$ cat src/rtl/proj_minhash_sketch_pkg.sv
`default_nettype none
// +----------------------------------------------------------------------------+
// | proj_pkg : shared widths, empty-signature constant and sketch FSM states.  |
// | Revision : 1.0                                                             |
// +----------------------------------------------------------------------------+
package proj_pkg;

    localparam int HASHER_SORTER_SIGNATURE = 32;
    localparam int NUM_HASHES              = 8;
    localparam int SKETCH_IDX_BITS         = $clog2(NUM_HASHES);

    localparam logic [HASHER_SORTER_SIGNATURE-1:0] SIG_EMPTY = '1;

    typedef enum logic [1:0] {
        IDLE  = 2'd0,
        ACCUM = 2'd1,
        DRAIN = 2'd2
    } sketch_state_t;

endpackage
`default_nettype wire

$ cat src/rtl/proj_minhash_sketch_min.sv
`default_nettype none
// +----------------------------------------------------------------------------+
// | proj_min_cell : one running-minimum register for a single hash function.   |
// | Revision      : 1.0                                                        |
// +----------------------------------------------------------------------------+
module proj_min_cell #(
    parameter int DATA_BITS = 32
) (
    input  logic                 clk,
    input  logic                 rst_n,
    input  logic                 clear,
    input  logic                 upd_en,
    input  logic [DATA_BITS-1:0] in_sig,
    output logic [DATA_BITS-1:0] cur_min
);

    logic [DATA_BITS-1:0] r_min;

    // Strict less-than: an equal signature leaves the stored minimum untouched.
    always_ff @(posedge clk) begin
        if (!rst_n) begin
            r_min <= '1;
        end else if (clear) begin
            r_min <= '1;
        end else if (upd_en && (in_sig < r_min)) begin
            r_min <= in_sig;
        end
    end

    assign cur_min = r_min;

endmodule
`default_nettype wire

$ cat src/rtl/proj_minhash_sketch.sv
`default_nettype none
// +----------------------------------------------------------------------------+
// | proj_minhash_sketch : per-seed running minima, drained over valid/ready.   |
// | Optional PROJ_SKETCH_STATS_EN adds a saturating sig_count output.          |
// | Revision            : 1.0                                                  |
// +----------------------------------------------------------------------------+
module proj_minhash_sketch #(
    parameter int HASHER_DATA_BITS = proj_pkg::HASHER_SORTER_SIGNATURE,
    parameter int NUM_HASHES       = proj_pkg::NUM_HASHES,
    parameter int IDX_BITS         = $clog2(NUM_HASHES)
) (
    input  logic                        clk,
    input  logic                        rst_n,
    input  logic                        start_over,
    input  logic                        kmer_full,
    input  logic                        sig_valid,
    input  logic [IDX_BITS-1:0]         sig_idx,
    input  logic [HASHER_DATA_BITS-1:0] signature,
    input  logic                        seq_end,
    output logic                        busy,
    output logic                        out_valid,
    input  logic                        out_ready,
    output logic [IDX_BITS-1:0]         out_idx,
    output logic [HASHER_DATA_BITS-1:0] out_min,
    output logic                        done
`ifdef PROJ_SKETCH_STATS_EN
    ,
    output logic [31:0]                 sig_count
`endif
);

    import proj_pkg::*;

    localparam logic [IDX_BITS:0]   NUM_ENTRIES = (IDX_BITS+1)'(NUM_HASHES);
    localparam logic [IDX_BITS-1:0] LAST_IDX    = IDX_BITS'(NUM_HASHES - 1);

    sketch_state_t              r_state;
    logic [IDX_BITS-1:0]        r_cnt;
    logic                       r_out_valid;
    logic [HASHER_DATA_BITS-1:0] r_out_min;
    logic                       r_done;

    logic                       w_accept;
    logic                       w_last_xfer;
    logic                       w_clear;
    logic [IDX_BITS-1:0]        w_rd_idx;
    logic [HASHER_DATA_BITS-1:0] w_rd_min;
    logic [HASHER_DATA_BITS-1:0] w_min [NUM_HASHES];
    logic [NUM_HASHES-1:0]      w_upd;

    // start_over outranks a same-cycle signature, so that signature is dropped.
    assign w_accept = (r_state == ACCUM) && !start_over && sig_valid && kmer_full
                      && ({1'b0, sig_idx} < NUM_ENTRIES);

    assign w_last_xfer = (r_state == DRAIN) && r_out_valid && out_ready
                         && (r_cnt == LAST_IDX);

    assign w_clear = start_over || w_last_xfer;

    generate
        for (genvar gi = 0; gi < NUM_HASHES; gi++) begin : g_cells
            assign w_upd[gi] = w_accept && (sig_idx == IDX_BITS'(gi));

            proj_min_cell #(
                .DATA_BITS (HASHER_DATA_BITS)
            ) u_cell (
                .clk     (clk),
                .rst_n   (rst_n),
                .clear   (w_clear),
                .upd_en  (w_upd[gi]),
                .in_sig  (signature),
                .cur_min (w_min[gi])
            );
        end
    endgenerate

    // The output register is loaded one entry ahead of the counter on each accept.
    always_comb begin
        w_rd_idx = r_out_valid ? (r_cnt + IDX_BITS'(1)) : r_cnt;
        w_rd_min = '0;
        for (int i = 0; i < NUM_HASHES; i++) begin
            if (w_rd_idx == IDX_BITS'(i)) begin
                w_rd_min = w_min[i];
            end
        end
    end

    always_ff @(posedge clk) begin
        if (!rst_n) begin
            r_state     <= IDLE;
            r_cnt       <= '0;
            r_out_valid <= 1'b0;
            r_out_min   <= '0;
            r_done      <= 1'b0;
        end else begin
            r_done <= 1'b0;
            if (start_over) begin
                r_state     <= ACCUM;
                r_cnt       <= '0;
                r_out_valid <= 1'b0;
                r_out_min   <= '0;
            end else begin
                case (r_state)
                    IDLE: begin
                        r_state <= IDLE;
                    end
                    ACCUM: begin
                        if (seq_end) begin
                            r_state <= DRAIN;
                        end
                    end
                    DRAIN: begin
                        // First DRAIN cycle reads minima that include the seq_end-cycle signature.
                        if (!r_out_valid) begin
                            r_out_valid <= 1'b1;
                            r_out_min   <= w_rd_min;
                        end else if (out_ready) begin
                            if (r_cnt == LAST_IDX) begin
                                r_done      <= 1'b1;
                                r_out_valid <= 1'b0;
                                r_cnt       <= '0;
                                r_out_min   <= '0;
                                r_state     <= IDLE;
                            end else begin
                                r_cnt     <= w_rd_idx;
                                r_out_min <= w_rd_min;
                            end
                        end
                    end
                    default: begin
                        r_state <= IDLE;
                    end
                endcase
            end
        end
    end

`ifdef PROJ_SKETCH_STATS_EN
    logic [31:0] r_sig_count;

    always_ff @(posedge clk) begin
        if (!rst_n) begin
            r_sig_count <= '0;
        end else if (w_clear) begin
            r_sig_count <= '0;
        end else if (w_accept && (r_sig_count != '1)) begin
            r_sig_count <= r_sig_count + 32'd1;
        end
    end

    assign sig_count = r_sig_count;
`endif

    assign busy      = (r_state != IDLE);
    assign out_valid = r_out_valid;
    assign out_idx   = r_cnt;
    assign out_min   = r_out_min;
    assign done      = r_done;

endmodule
`default_nettype wire
$ cat config.mk
export PLATFORM = ihp-sg13g2
export DESIGN_NAME = proj_minhash_sketch
export DESIGN_NICKNAME = d
export VERILOG_FILES = /design/src/rtl/proj_minhash_sketch_pkg.sv /design/src/rtl/proj_minhash_sketch_min.sv /design/src/rtl/proj_minhash_sketch.sv
export SDC_FILE = /design/constraint.sdc
export NUM_CORES = 1
export LEC_CHECK = 0
export BUFFER_PORTS_ARGS = -buffer_cell sg13g2_buf_2
export CORE_MARGIN = 25
export CORE_UTILIZATION = 50
export CTS_BUF_LIST = sg13g2_buf_16
export DETAILED_ROUTE_END_ITERATION = 8
export PLACE_DENSITY = 0.76
export SLEW_MARGIN = 0
export SYNTH_ARGS = -nofsm -noshare
export SYNTH_HDL_FRONTEND = slang
export SYNTH_SLANG_ARGS = --single-unit
$ cat constraint.sdc
create_clock -name clk -period 2.4 [get_ports clk]
set_input_delay 0.36 -clock clk [delete_from_list [all_inputs] [get_ports clk]]
set_output_delay 0.36 -clock clk [all_outputs]
set_load 0.03 [all_outputs]
==> results.sh, run 1 <==
export IMPL_drc=0
export IMPL_vias=20500
export IMPL_cts_tree="built"
export IMPL_cts_hold_buf=0
export IMPL_io_buffers=79
export IMPL_final_min_clock_period_ns=2.30
export IMPL_clkTransAtPathRegs_ns=0.02
export IMPL_ir_drop_mv=11.2
export IMPL_place_area_mm2=0.0407
export IMPL_path_max_fanout=8
export IMPL_path_class="input pin to flip-flop"
export IMPL_drv_cap=0
export IMPL_drt_first_pass_iters=5
export IMPL_track_usage_pct=11.6
export IMPL_worstSkewPairLatency_ns=0.28
export IMPL_cts_sinks=295
export IMPL_hp_class="input pin to flip-flop"
export IMPL_multi_input_area_mm2=0.0198
export IMPL_grt_max_degree=9
export IMPL_finalHoldViolCount=0
export IMPL_finalCritPeriodShare_pct=95.9
export IMPL_fmax_mhz=435
export IMPL_busiest_layer="Metal2"
export IMPL_postRouteAntennaNets=0
export IMPL_h_tree_depth=3
export IMPL_drv_slew=0
export IMPL_p_per_area_mw_per_mm2=261
export IMPL_core_mm2=0.0751
export IMPL_seqCellArea_mm2=0.0145
export IMPL_grt_pass1_vias=19400
export IMPL_fanout_violations=0
export IMPL_rsz0062_at_grt="no"
export IMPL_synth_ff_type="dfrbpq_1"
export IMPL_metal3_usage_pct=18.0
export IMPL_crit_path_end_kind="flip-flop"
export IMPL_diodes=0
export IMPL_die_area_mm2=0.107
export IMPL_synth_distinct_cells=35
export IMPL_holdWs_ns=0.247
export IMPL_tapCellCount=0
export IMPL_routedWlPerCell_um=32.1
export IMPL_status="completed"
export IMPL_routed_wl_um=96800
export IMPL_cp_data_arrival_time_ns=2.44
export IMPL_first_iter_violations=1780
export IMPL_cts_root_buf="buf_16"
export IMPL_required_ns=2.54
export IMPL_rows=72
export IMPL_synthCells=2619
export IMPL_fp_dieH_um=327
export IMPL_cts_made_buffers=46
export IMPL_setup_viol=0
export IMPL_syn_area_mm2=0.0383
export IMPL_dp_hpwl_um=77100
export IMPL_top_level_ports=80
export IMPL_cts_resized=0
export IMPL_drt_vias_per_instance=6.78
export IMPL_nets=3061
export IMPL_layout_drive_gt1_share_pct=7.68
export IMPL_yosys_register_bits=295
export IMPL_setup_ws_ns=0.0987
export IMPL_use_metal2_pct=28.2
export IMPL_finClkSkew_ns=0.0103
export IMPL_dp_slack_ns=-0.0611
export IMPL_overflow=0
export IMPL_finalWeightedCongestion=0.542
export IMPL_tightest_slew_ns=0.545
export IMPL_num_fill_cells=4065
export IMPL_use_metal4_pct=1.27
export IMPL_die_w_um=327
export IMPL_fin_area_mm2=0.0430
export IMPL_grt_antenna_before_repair=0
export IMPL_grt_pass1_wl_um=145000
export IMPL_p_leak_uw=2.27
export IMPL_synth_avg_cell_area_um2=14.6
export IMPL_initial_core_util_pct=51.0
export IMPL_yosys_warnings=1
export IMPL_critPathLaunchType="input pin"
export IMPL_relSlewSlack_pct=78.3
export IMPL_cts_path_max_buffers=3
export IMPL_synthToLayoutAreaGrowth_pct=12.3
export IMPL_seq_area_frac_synth_pct=37.7
-- flip-flops by register name, summed over array words and instances (netlist names) --
register	flops
out_idx	3
done	1
out_valid	1
r_state	2
out_min	32
g_cells.u_cell.cur_min	256
-- layout make-up --
class,instances,area share [%]
Inverter,100,1.30
Tie cell,295,4.98
Multi-Input combinational cell,1883,46.0
Clock inverter,1,0.0127
Timing Repair Buffer,398,8.92
Clock buffer,49,5.17
Sequential cell,295,33.6
-- layer usage --
layer | up-vias | routed length (um)
Metal5 | - | 521
Metal4 | 61 | 9550
Metal3 | 1366 | 41600
Metal2 | 9410 | 45200
Metal1 | 9633 | -
-- cells in the mapped netlist, types with 3 or more instances --
master    number  share of area (%)
inv_1         93                1.3
nor3_1       123                2.9
nand3b_1       5               0.17
buf_8         35                2.2
nor2_1       181                3.4
or3_1          3              0.099
or4_1          3               0.11
xnor2_1       43                1.6
or2_1        174                4.1
inv_2          6               0.11
a21oi_1      105                2.5
nand2b_1     238                5.6
nand4_1       69                2.0
dfrbpq_1     295                 38
mux2_1       193                9.1
nor4_1        61                1.7
nand3_1       35               0.83
and2_1        58                1.4
o21ai_1      105                2.5
nor4_2         6               0.34
a221oi_1      62                2.4
xor2_1        37                1.4
a21o_1         9               0.30
buf_1        198                3.8
buf_4         28                1.1
nand2_1      100                1.9
a22oi_1      137                3.9
buf_2         76                1.8
nor2b_1      126                3.0
buf_16         3               0.36
and4_1         8               0.30
-- logic make-up (layout without fill, tap and decap cells) --
logic type | count (synthesis) | after routing | synth area share [%]
flops | 295 | 295 | 37.7
other cells | 1 | 295 | 0.0190
simple gates | 1192 | 1192 | 28.0
mux | 193 | 193 | 9.14
xor+xnor | 80 | 80 | 3.03
compound gates | 418 | 418 | 11.5
buf+inv | 440 | 548 | 10.6
-- power by group --
group | switching, uW | total, uW | internal [uW]
sequential | 5.81 | 6060 | 6050
clock | 1580 | 4550 | 2970
combinational | 407 | 620 | 213
-- timing repair --
action                                  4_1_cts  5_1_grt
endpoints found under the setup margin        0        3
setup buffers                                 0        2
hold endpoints to repair                      0        0
-- worst paths after layout --
kind | slack, ns | to | startpoint | cells after the start
min | 0.25 | r_state[0] | rst_n | 2
max reg2reg | 0.17 | g_cells[5].u_cell.cur_min[1] | g_cells[5].u_cell.cur_min[30] | 11
max | 0.1 | g_cells[6].u_cell.cur_min[4] | signature[22] | 13
min reg2reg | 0.32 | out_min[3] | out_min[3] | 2
-- cell usage in the layout (no fill, tap or decap) --
cell type  instances
tiehi            295
nand3b_1           5
nand2_1          100
dfrbpq_1         295
a22oi_1          137
nand2b_1         238
nor2_1           181
buf_8             23
nor3_1           123
inv_4              1
inv_1             94
nand4_1           69
inv_2              6
buf_2            129
buf_1            229
or3_1              3
nor2b_2            1
o21ai_1          105
and2_1            58
or4_1              3
nor2b_1          126
mux2_1           193
nand3_1           35
a21o_1             9
and3_1             1
nor4_1            61
buf_16            56
xor2_1            37
xnor2_1           43
or2_1            174
and4_1             8
buf_4             10
nor4_2             6
a21oi_1          105
a221oi_1          62
-- worst max-delay path: stages --
cell,delay (ns)
buf_2,0.10
buf_1,0.22
inv_1,0.20
a22oi_1,0.11
nand4_1,0.17
nor4_1,0.36
nand3b_1,0.15
o21ai_1,0.22
buf_8,0.17
buf_4,0.12
buf_2,0.13
nor2_1,0.05
a21oi_1,0.09
-- per-stage QoR --
step                setup TNS (ns)  power [uW]  util [%]  cells
detailed placement          -0.844        6690      54.2   2969
global route                     0       11500      57.3   3021
CTS                              0       11200      57.2   3019
global placement            -0.771        6680      54.2   2968
floorplan                        0        6550         -   2913
finish                           0       11200      57.3   3021
No activity file was read; power rests on OpenSTA's default activity.
==> run 2: changes to the inputs <==
Settings changed: CORE_MARGIN 25 to unset.
==> results.sh, run 2 (synthesis gave the netlist of run 1 again) <==
export IMPL_status="completed"
export IMPL_cts_sinks=295
export IMPL_drv_cap=0
export IMPL_p_comb_share_pct=5.5
export IMPL_critPathLaunchType="input pin"
export IMPL_path_class="input pin to flip-flop"
export IMPL_pwr_share_seq_pct=54.1
export IMPL_fmax_mhz=433
export IMPL_die_area_mm2=0.0972
export IMPL_ir_drop_mv=16.8
export IMPL_finalCritPeriodShare_pct=96.2
export IMPL_drc=0
export IMPL_cp_cell_sequence="buf_2 -> buf_1 -> buf_2 -> xor2_1 -> nor4_1 -> and4_1 -> and3_1 -> o21ai_1 -> nand3b_1 -> buf_8 -> buf_2 -> mux2_1"
export IMPL_tapCellCount=0
export IMPL_final_min_clock_period_ns=2.31
export IMPL_initial_core_util_pct=50.9
export IMPL_cts_root_buf="buf_16"
export IMPL_drt_vias_per_instance=6.72
export IMPL_hp_class="input pin to flip-flop"
export IMPL_p_leak_uw=2.28
export IMPL_track_usage_pct=12.7
export IMPL_nets=3051
export IMPL_grt_antenna_before_repair=0
export IMPL_routed_wl_um=96500
export IMPL_cpPeakStageDelay_ns=0.43
export IMPL_num_fill_cells=4121
export IMPL_cts_hold_buf=0
export IMPL_dp_hpwl_um=76600
export IMPL_path_delay_family="simple AND/OR/NAND/NOR gates"
export IMPL_postRouteAntennaNets=0
export IMPL_whs_path_depth=2
export IMPL_die_w_um=312
export IMPL_synthToLayoutAreaGrowth_pct=11.6
export IMPL_dp_cells=2961
export IMPL_finalWeightedCongestion=0.542
export IMPL_fanout_violations=0
export IMPL_diodes=0
export IMPL_r2r_cells=9
export IMPL_rows=72
export IMPL_drv_slew=0
export IMPL_rsz0062_at_grt="no"
export IMPL_final_cell_mix="dfrbpq_1, tiehi, nand2b_1"
export IMPL_drt_first_pass_iters=5
export IMPL_h_tree_depth=3
export IMPL_routedWlPerCell_um=32.1
export IMPL_grt_max_degree=9
export IMPL_cp_data_arrival_time_ns=2.46
export IMPL_p_per_area_mw_per_mm2=262
export IMPL_layout_drive_gt1_share_pct=7.54
export IMPL_top_level_ports=80
export IMPL_worst_path_buf_inv=5
export IMPL_intPower_uw=9230
export IMPL_setup_viol=0
export IMPL_path_depth=12
export IMPL_crit_path_end_kind="flip-flop"
export IMPL_finClkSkew_ns=0.0130
export IMPL_setup_tns_ns=0
export IMPL_tightest_slew_ns=0.478
export IMPL_core_mm2=0.0752
export IMPL_finalHoldViolCount=0
export IMPL_relSlewSlack_pct=80.9
export IMPL_power_frac_clock_pct=40.5
export IMPL_required_ns=2.55
export IMPL_overflow=0
export IMPL_worstSkewPairLatency_ns=0.28
export IMPL_crit_top_cell="buf_2"
export IMPL_p_sw_uw=1980
export IMPL_grt_pass1_vias=19500
export IMPL_largest_register_ffs=256
export IMPL_cts_tree="built"
export IMPL_swShare_pct=17.6
export IMPL_fin_cells=3011
export IMPL_cts_resized=0
export IMPL_fp_dieH_um=312
export IMPL_grt_pass1_wl_um=145000
export IMPL_critPathSlowestCell="nor4_1"
export IMPL_cts_path_max_buffers=3
export IMPL_path_max_fanout=7
export IMPL_clkTransAtPathRegs_ns=0.02
export IMPL_postCtsSetupRepairBufs=0
export IMPL_vias=20200
export IMPL_cts_made_buffers=46
export IMPL_first_iter_violations=1892
export IMPL_io_buffers=79
export IMPL_final_util_pct=56.8
## run 2: changes by cell type in the layout (fill, tap and decap cells not counted), sizes merged
cell | previous run | this run
buf | 447 | 437
## run 2: final cells by class
| type | count | area [um^2] | share of cell area, % |
|---|---|---|---|
| multi-input cells | 1883 | 19800 | 46.3 |
| flip-flops and latches | 295 | 14500 | 33.8 |
| repair buffers | 388 | 3560 | 8.33 |
| clock buffers | 49 | 2220 | 5.20 |
| tie cells | 295 | 2140 | 5.01 |
| inverters | 100 | 561 | 1.31 |
| clock inverters | 1 | 5.44 | 0.0127 |
## run 2: power by group through the flow
stage               Clock (uW)  Sequential [uW]  Combinational (uW)
floorplan                    0             6100                 445
detailed placement           0             6100                 583
global placement             0             6100                 574
CTS                       4540             6060                 587
finish                    4540             6060                 611
global route              4730             6060                 662
## run 2: metrics by stage
step                hold slack, ns  cell area [um^2]  setup slack [ns]  total power (uW)
global route                 0.196             42700           0.00873             11400
detailed placement           0.310             40500            -0.120              6680
CTS                          0.199             42700             0.120             11200
finish                       0.250             42700            0.0903             11200
global placement             0.307             40500            -0.117              6680
floorplan                    0.316             40400             0.619              6550
## run 2: final timing paths
| check | from | endpoint | slack (ns) |
|---|---|---|---|
| worst max register to register | out_valid | g_cells[4].u_cell.cur_min[26] | 0.20 |
| worst min register to register | out_min[2] | out_min[2] | 0.32 |
| worst max-delay path | signature[30] | g_cells[1].u_cell.cur_min[25] | 0.09 |
| worst min-delay path | rst_n | r_state[0] | 0.25 |
## run 2: per-layer routing
layer	wire, um	global-route usage (%)	vias up	share of wire, %
Metal5	235	0	-	0.24
Metal1	-	-	9606	-
Metal2	45000	30.8	9304	47
Metal4	8850	1.10	29	9.2
Metal3	42400	19.9	1282	44
==> run 3: changes to the inputs <==
Settings changed: PLACE_DENSITY 0.76 to 0.75, SYNTH_HIERARCHICAL set to 1.
==> results.sh, run 3 <==
export IMPL_status="completed"
export IMPL_path_class="flip-flop to flip-flop"
export IMPL_vias=21300
export IMPL_r2r_slack_ns=0.25
export IMPL_synth_top_cells_by_area="dfrbpq_1, mux2_1, nand2b_1"
export IMPL_h_tree_depth=3
export IMPL_fanout_violations=0
export IMPL_initial_core_util_pct=50.5
export IMPL_dp_hpwl_um=84100
export IMPL_die_area_mm2=0.106
export IMPL_intPower_uw=9320
export IMPL_wl_metal3_um=47800
export IMPL_num_fill_cells=4505
export IMPL_final_cell_mix="nand2b_1, mux2_1, dfrbpq_1, tiehi, buf_1"
export IMPL_finClkSkew_ns=0.00696
export IMPL_nets=3394
export IMPL_cts_made_buffers=46
export IMPL_ir_drop_mv=11.7
export IMPL_yosys_register_bits=295
export IMPL_syn_area_mm2=0.0420
export IMPL_path_max_fanout=8
export IMPL_tightest_slew_ns=0.416
export IMPL_routed_wl_um=103000
export IMPL_layout_drive_gt1_share_pct=7.45
export IMPL_grt_pass1_wl_um=153000
export IMPL_synth_distinct_cells=39
export IMPL_synth_commonest_cells="nand2b_1, mux2_1, dfrbpq_1"
export IMPL_p_per_area_mw_per_mm2=237
export IMPL_tapCellCount=0
export IMPL_crit_path_end_kind="flip-flop"
export IMPL_cts_tree="built"
export IMPL_top_level_ports=80
export IMPL_p_leak_uw=2.48
export IMPL_hp_class="input pin to flip-flop"
export IMPL_power_frac_clock_pct=40.1
export IMPL_cp_cell_sequence="nor2b_1 -> nand4_1 -> or2_1 -> nor3_1 -> nand3_1 -> buf_1 -> a221oi_1 -> buf_8 -> buf_2 -> mux2_1"
export IMPL_synthToLayoutAreaGrowth_pct=14.2
export IMPL_required_ns=2.55
export IMPL_cts_resized=0
export IMPL_synthCells=2729
export IMPL_io_buffers=79
export IMPL_cts_hold_buf=0
export IMPL_critPathLaunchType="flip-flop"
export IMPL_cpPeakStageDelay_ns=0.26
export IMPL_cts_sinks=295
export IMPL_die_w_um=325
export IMPL_drv_cap=0
export IMPL_routedWlPerCell_um=30.8
export IMPL_cts_path_max_buffers=3
export IMPL_r2r_cells=10
export IMPL_setup_viol=0
export IMPL_final_util_pct=57.7
export IMPL_synth_avg_cell_area_um2=15.4
export IMPL_timing_rr_end="g_cells[4].u_cell/cur_min[13]"
export IMPL_rsz0062_at_grt="no"
export IMPL_cp_data_arrival_time_ns=2.30
export IMPL_synth_ff_type="dfrbpq_1"
export IMPL_swShare_pct=18.2
export IMPL_finalWeightedCongestion=0.590
export IMPL_grt_max_degree=9
export IMPL_fp_dieH_um=325
export IMPL_drt_first_pass_iters=5
export IMPL_drt_vias_per_instance=6.34
export IMPL_synth_largest_area_cell="dfrbpq_1"
export IMPL_final_common_cell="nand2b_1"
export IMPL_p_sw_uw=2070
export IMPL_postCtsSetupRepairBufs=0
export IMPL_drt_metal2_wl_um=46900
export IMPL_pwr_share_seq_pct=53.2
export IMPL_largest_register_ffs=256
export IMPL_netlist_area_leader_share_pct=34.4
export IMPL_seq_area_frac_synth_pct=34.4
export IMPL_postRouteAntennaNets=0
export IMPL_finalHoldViolCount=0
export IMPL_rows=76
export IMPL_cts_root_buf="buf_16"
export IMPL_finalCritPeriodShare_pct=89.6
export IMPL_diodes=0
export IMPL_worstSkewPairLatency_ns=0.28
export IMPL_worstSetupStartpoint="r_state[0]"
export IMPL_wl_metal4_um=8290
export IMPL_grt_pass1_vias=20800
export IMPL_overflow=0
export IMPL_first_iter_violations=1792
export IMPL_r2r_start="r_state[0]"
export IMPL_drv_slew=0
export IMPL_setup_tns_ns=0
export IMPL_core_mm2=0.0832
export IMPL_track_usage_pct=12.4
export IMPL_critPathSlowestCell="nor3_1"
export IMPL_relSlewSlack_pct=83.4
export IMPL_clkTransAtPathRegs_ns=0.03
export IMPL_yosys_warnings=11
export IMPL_grt_antenna_before_repair=0
export IMPL_p_comb_share_pct=6.7
export IMPL_drc=0
export IMPL_cp_endpoint="g_cells[4].u_cell/cur_min[13]"
export IMPL_post_synth_top_count_cell="nand2b_1"
export IMPL_fmax_mhz=465
export IMPL_final_min_clock_period_ns=2.15
[run 3: cell types whose count changed after synthesis, sizes merged, moves of 26 or more]
cell	delta
nand2b	+367
nand2	+85
nand4	-31
and2	-37
xor2	+28
nor3	-93
mux2	+171
buf	-192
a22oi	-63
nor2b	+40
nor4	-26
or2	-172
nor2	-124
[run 3: routing by layer]
layer,part of all wire [%],global-route usage [%]
Metal2,45,28.1
Metal3,46,20.7
Metal4,8.0,1.62
Metal5,0.14,0
[run 3: area by class of cell]
class | count | area, um^2 | share of cell area [%]
multi-input cells | 2159 | 24900 | 51.8
flip-flops and latches | 295 | 14500 | 30.1
repair buffers | 437 | 3670 | 7.63
clock buffers | 49 | 2220 | 4.63
tie cells | 295 | 2140 | 4.46
inverters | 118 | 642 | 1.34
clock inverters | 1 | 5.44 | 0.0113
[run 3: logic make-up after synthesis]
| kind of cell | count (synthesis) | synth area share (%) |
|---|---|---|
| other | 9 | 0.155 |
| muxes | 379 | 17.1 |
| DFF | 295 | 34.4 |
| AOI/OAI and AO/OA | 367 | 9.37 |
| buffers and inverters | 266 | 6.26 |
| and+or+nand+nor | 1281 | 28.1 |
| xor gates and xnor gates | 132 | 4.56 |
[run 3: power by group through the flow]
stage	Clock [uW]	Sequential [uW]	Combinational [uW]
4_1_cts	4570	6060	745
5_1_grt	4770	6060	838
3_3_place_gp	0	6100	719
6_report	4570	6060	768
3_5_place_dp	0	6100	741
2_1_floorplan	0	6100	419
[run 3: stage by stage]
step                      total power, uW  setup WS, ns  instances  area (um^2)  hold slack (ns)
after floorplan                      6520         0.806       3015        44100            0.350
after global placement               6820         0.140       3304        45800            0.277
after detailed placement             6840        0.0747       3304        45800            0.289
after CTS                           11400         0.280       3354        48000            0.211
after global routing                11700         0.139       3354        48000            0.234
final                               11400         0.251       3354        48000            0.255
[run 3: worst min path at each step]
stage	startpoint	to	slack, ns	cells past startpoint
floorplan	out_min[23]	out_min[23]	0.35	2
global placement	out_min[11]	out_min[11]	0.28	2
detailed placement	out_min[10]	out_min[10]	0.29	2
CTS	start_over	r_state[0]	0.21	3
global route	start_over	r_state[0]	0.23	3
finish	start_over	r_state[0]	0.25	3
[run 3: worst max-delay path: cells and delay by family (launching register included)]
family,cells,cell delay (ns)
simple gates,5,1.01
buf+inv,3,0.44
flops,1,0.22
mux,1,0.19
compound gates,1,0.17
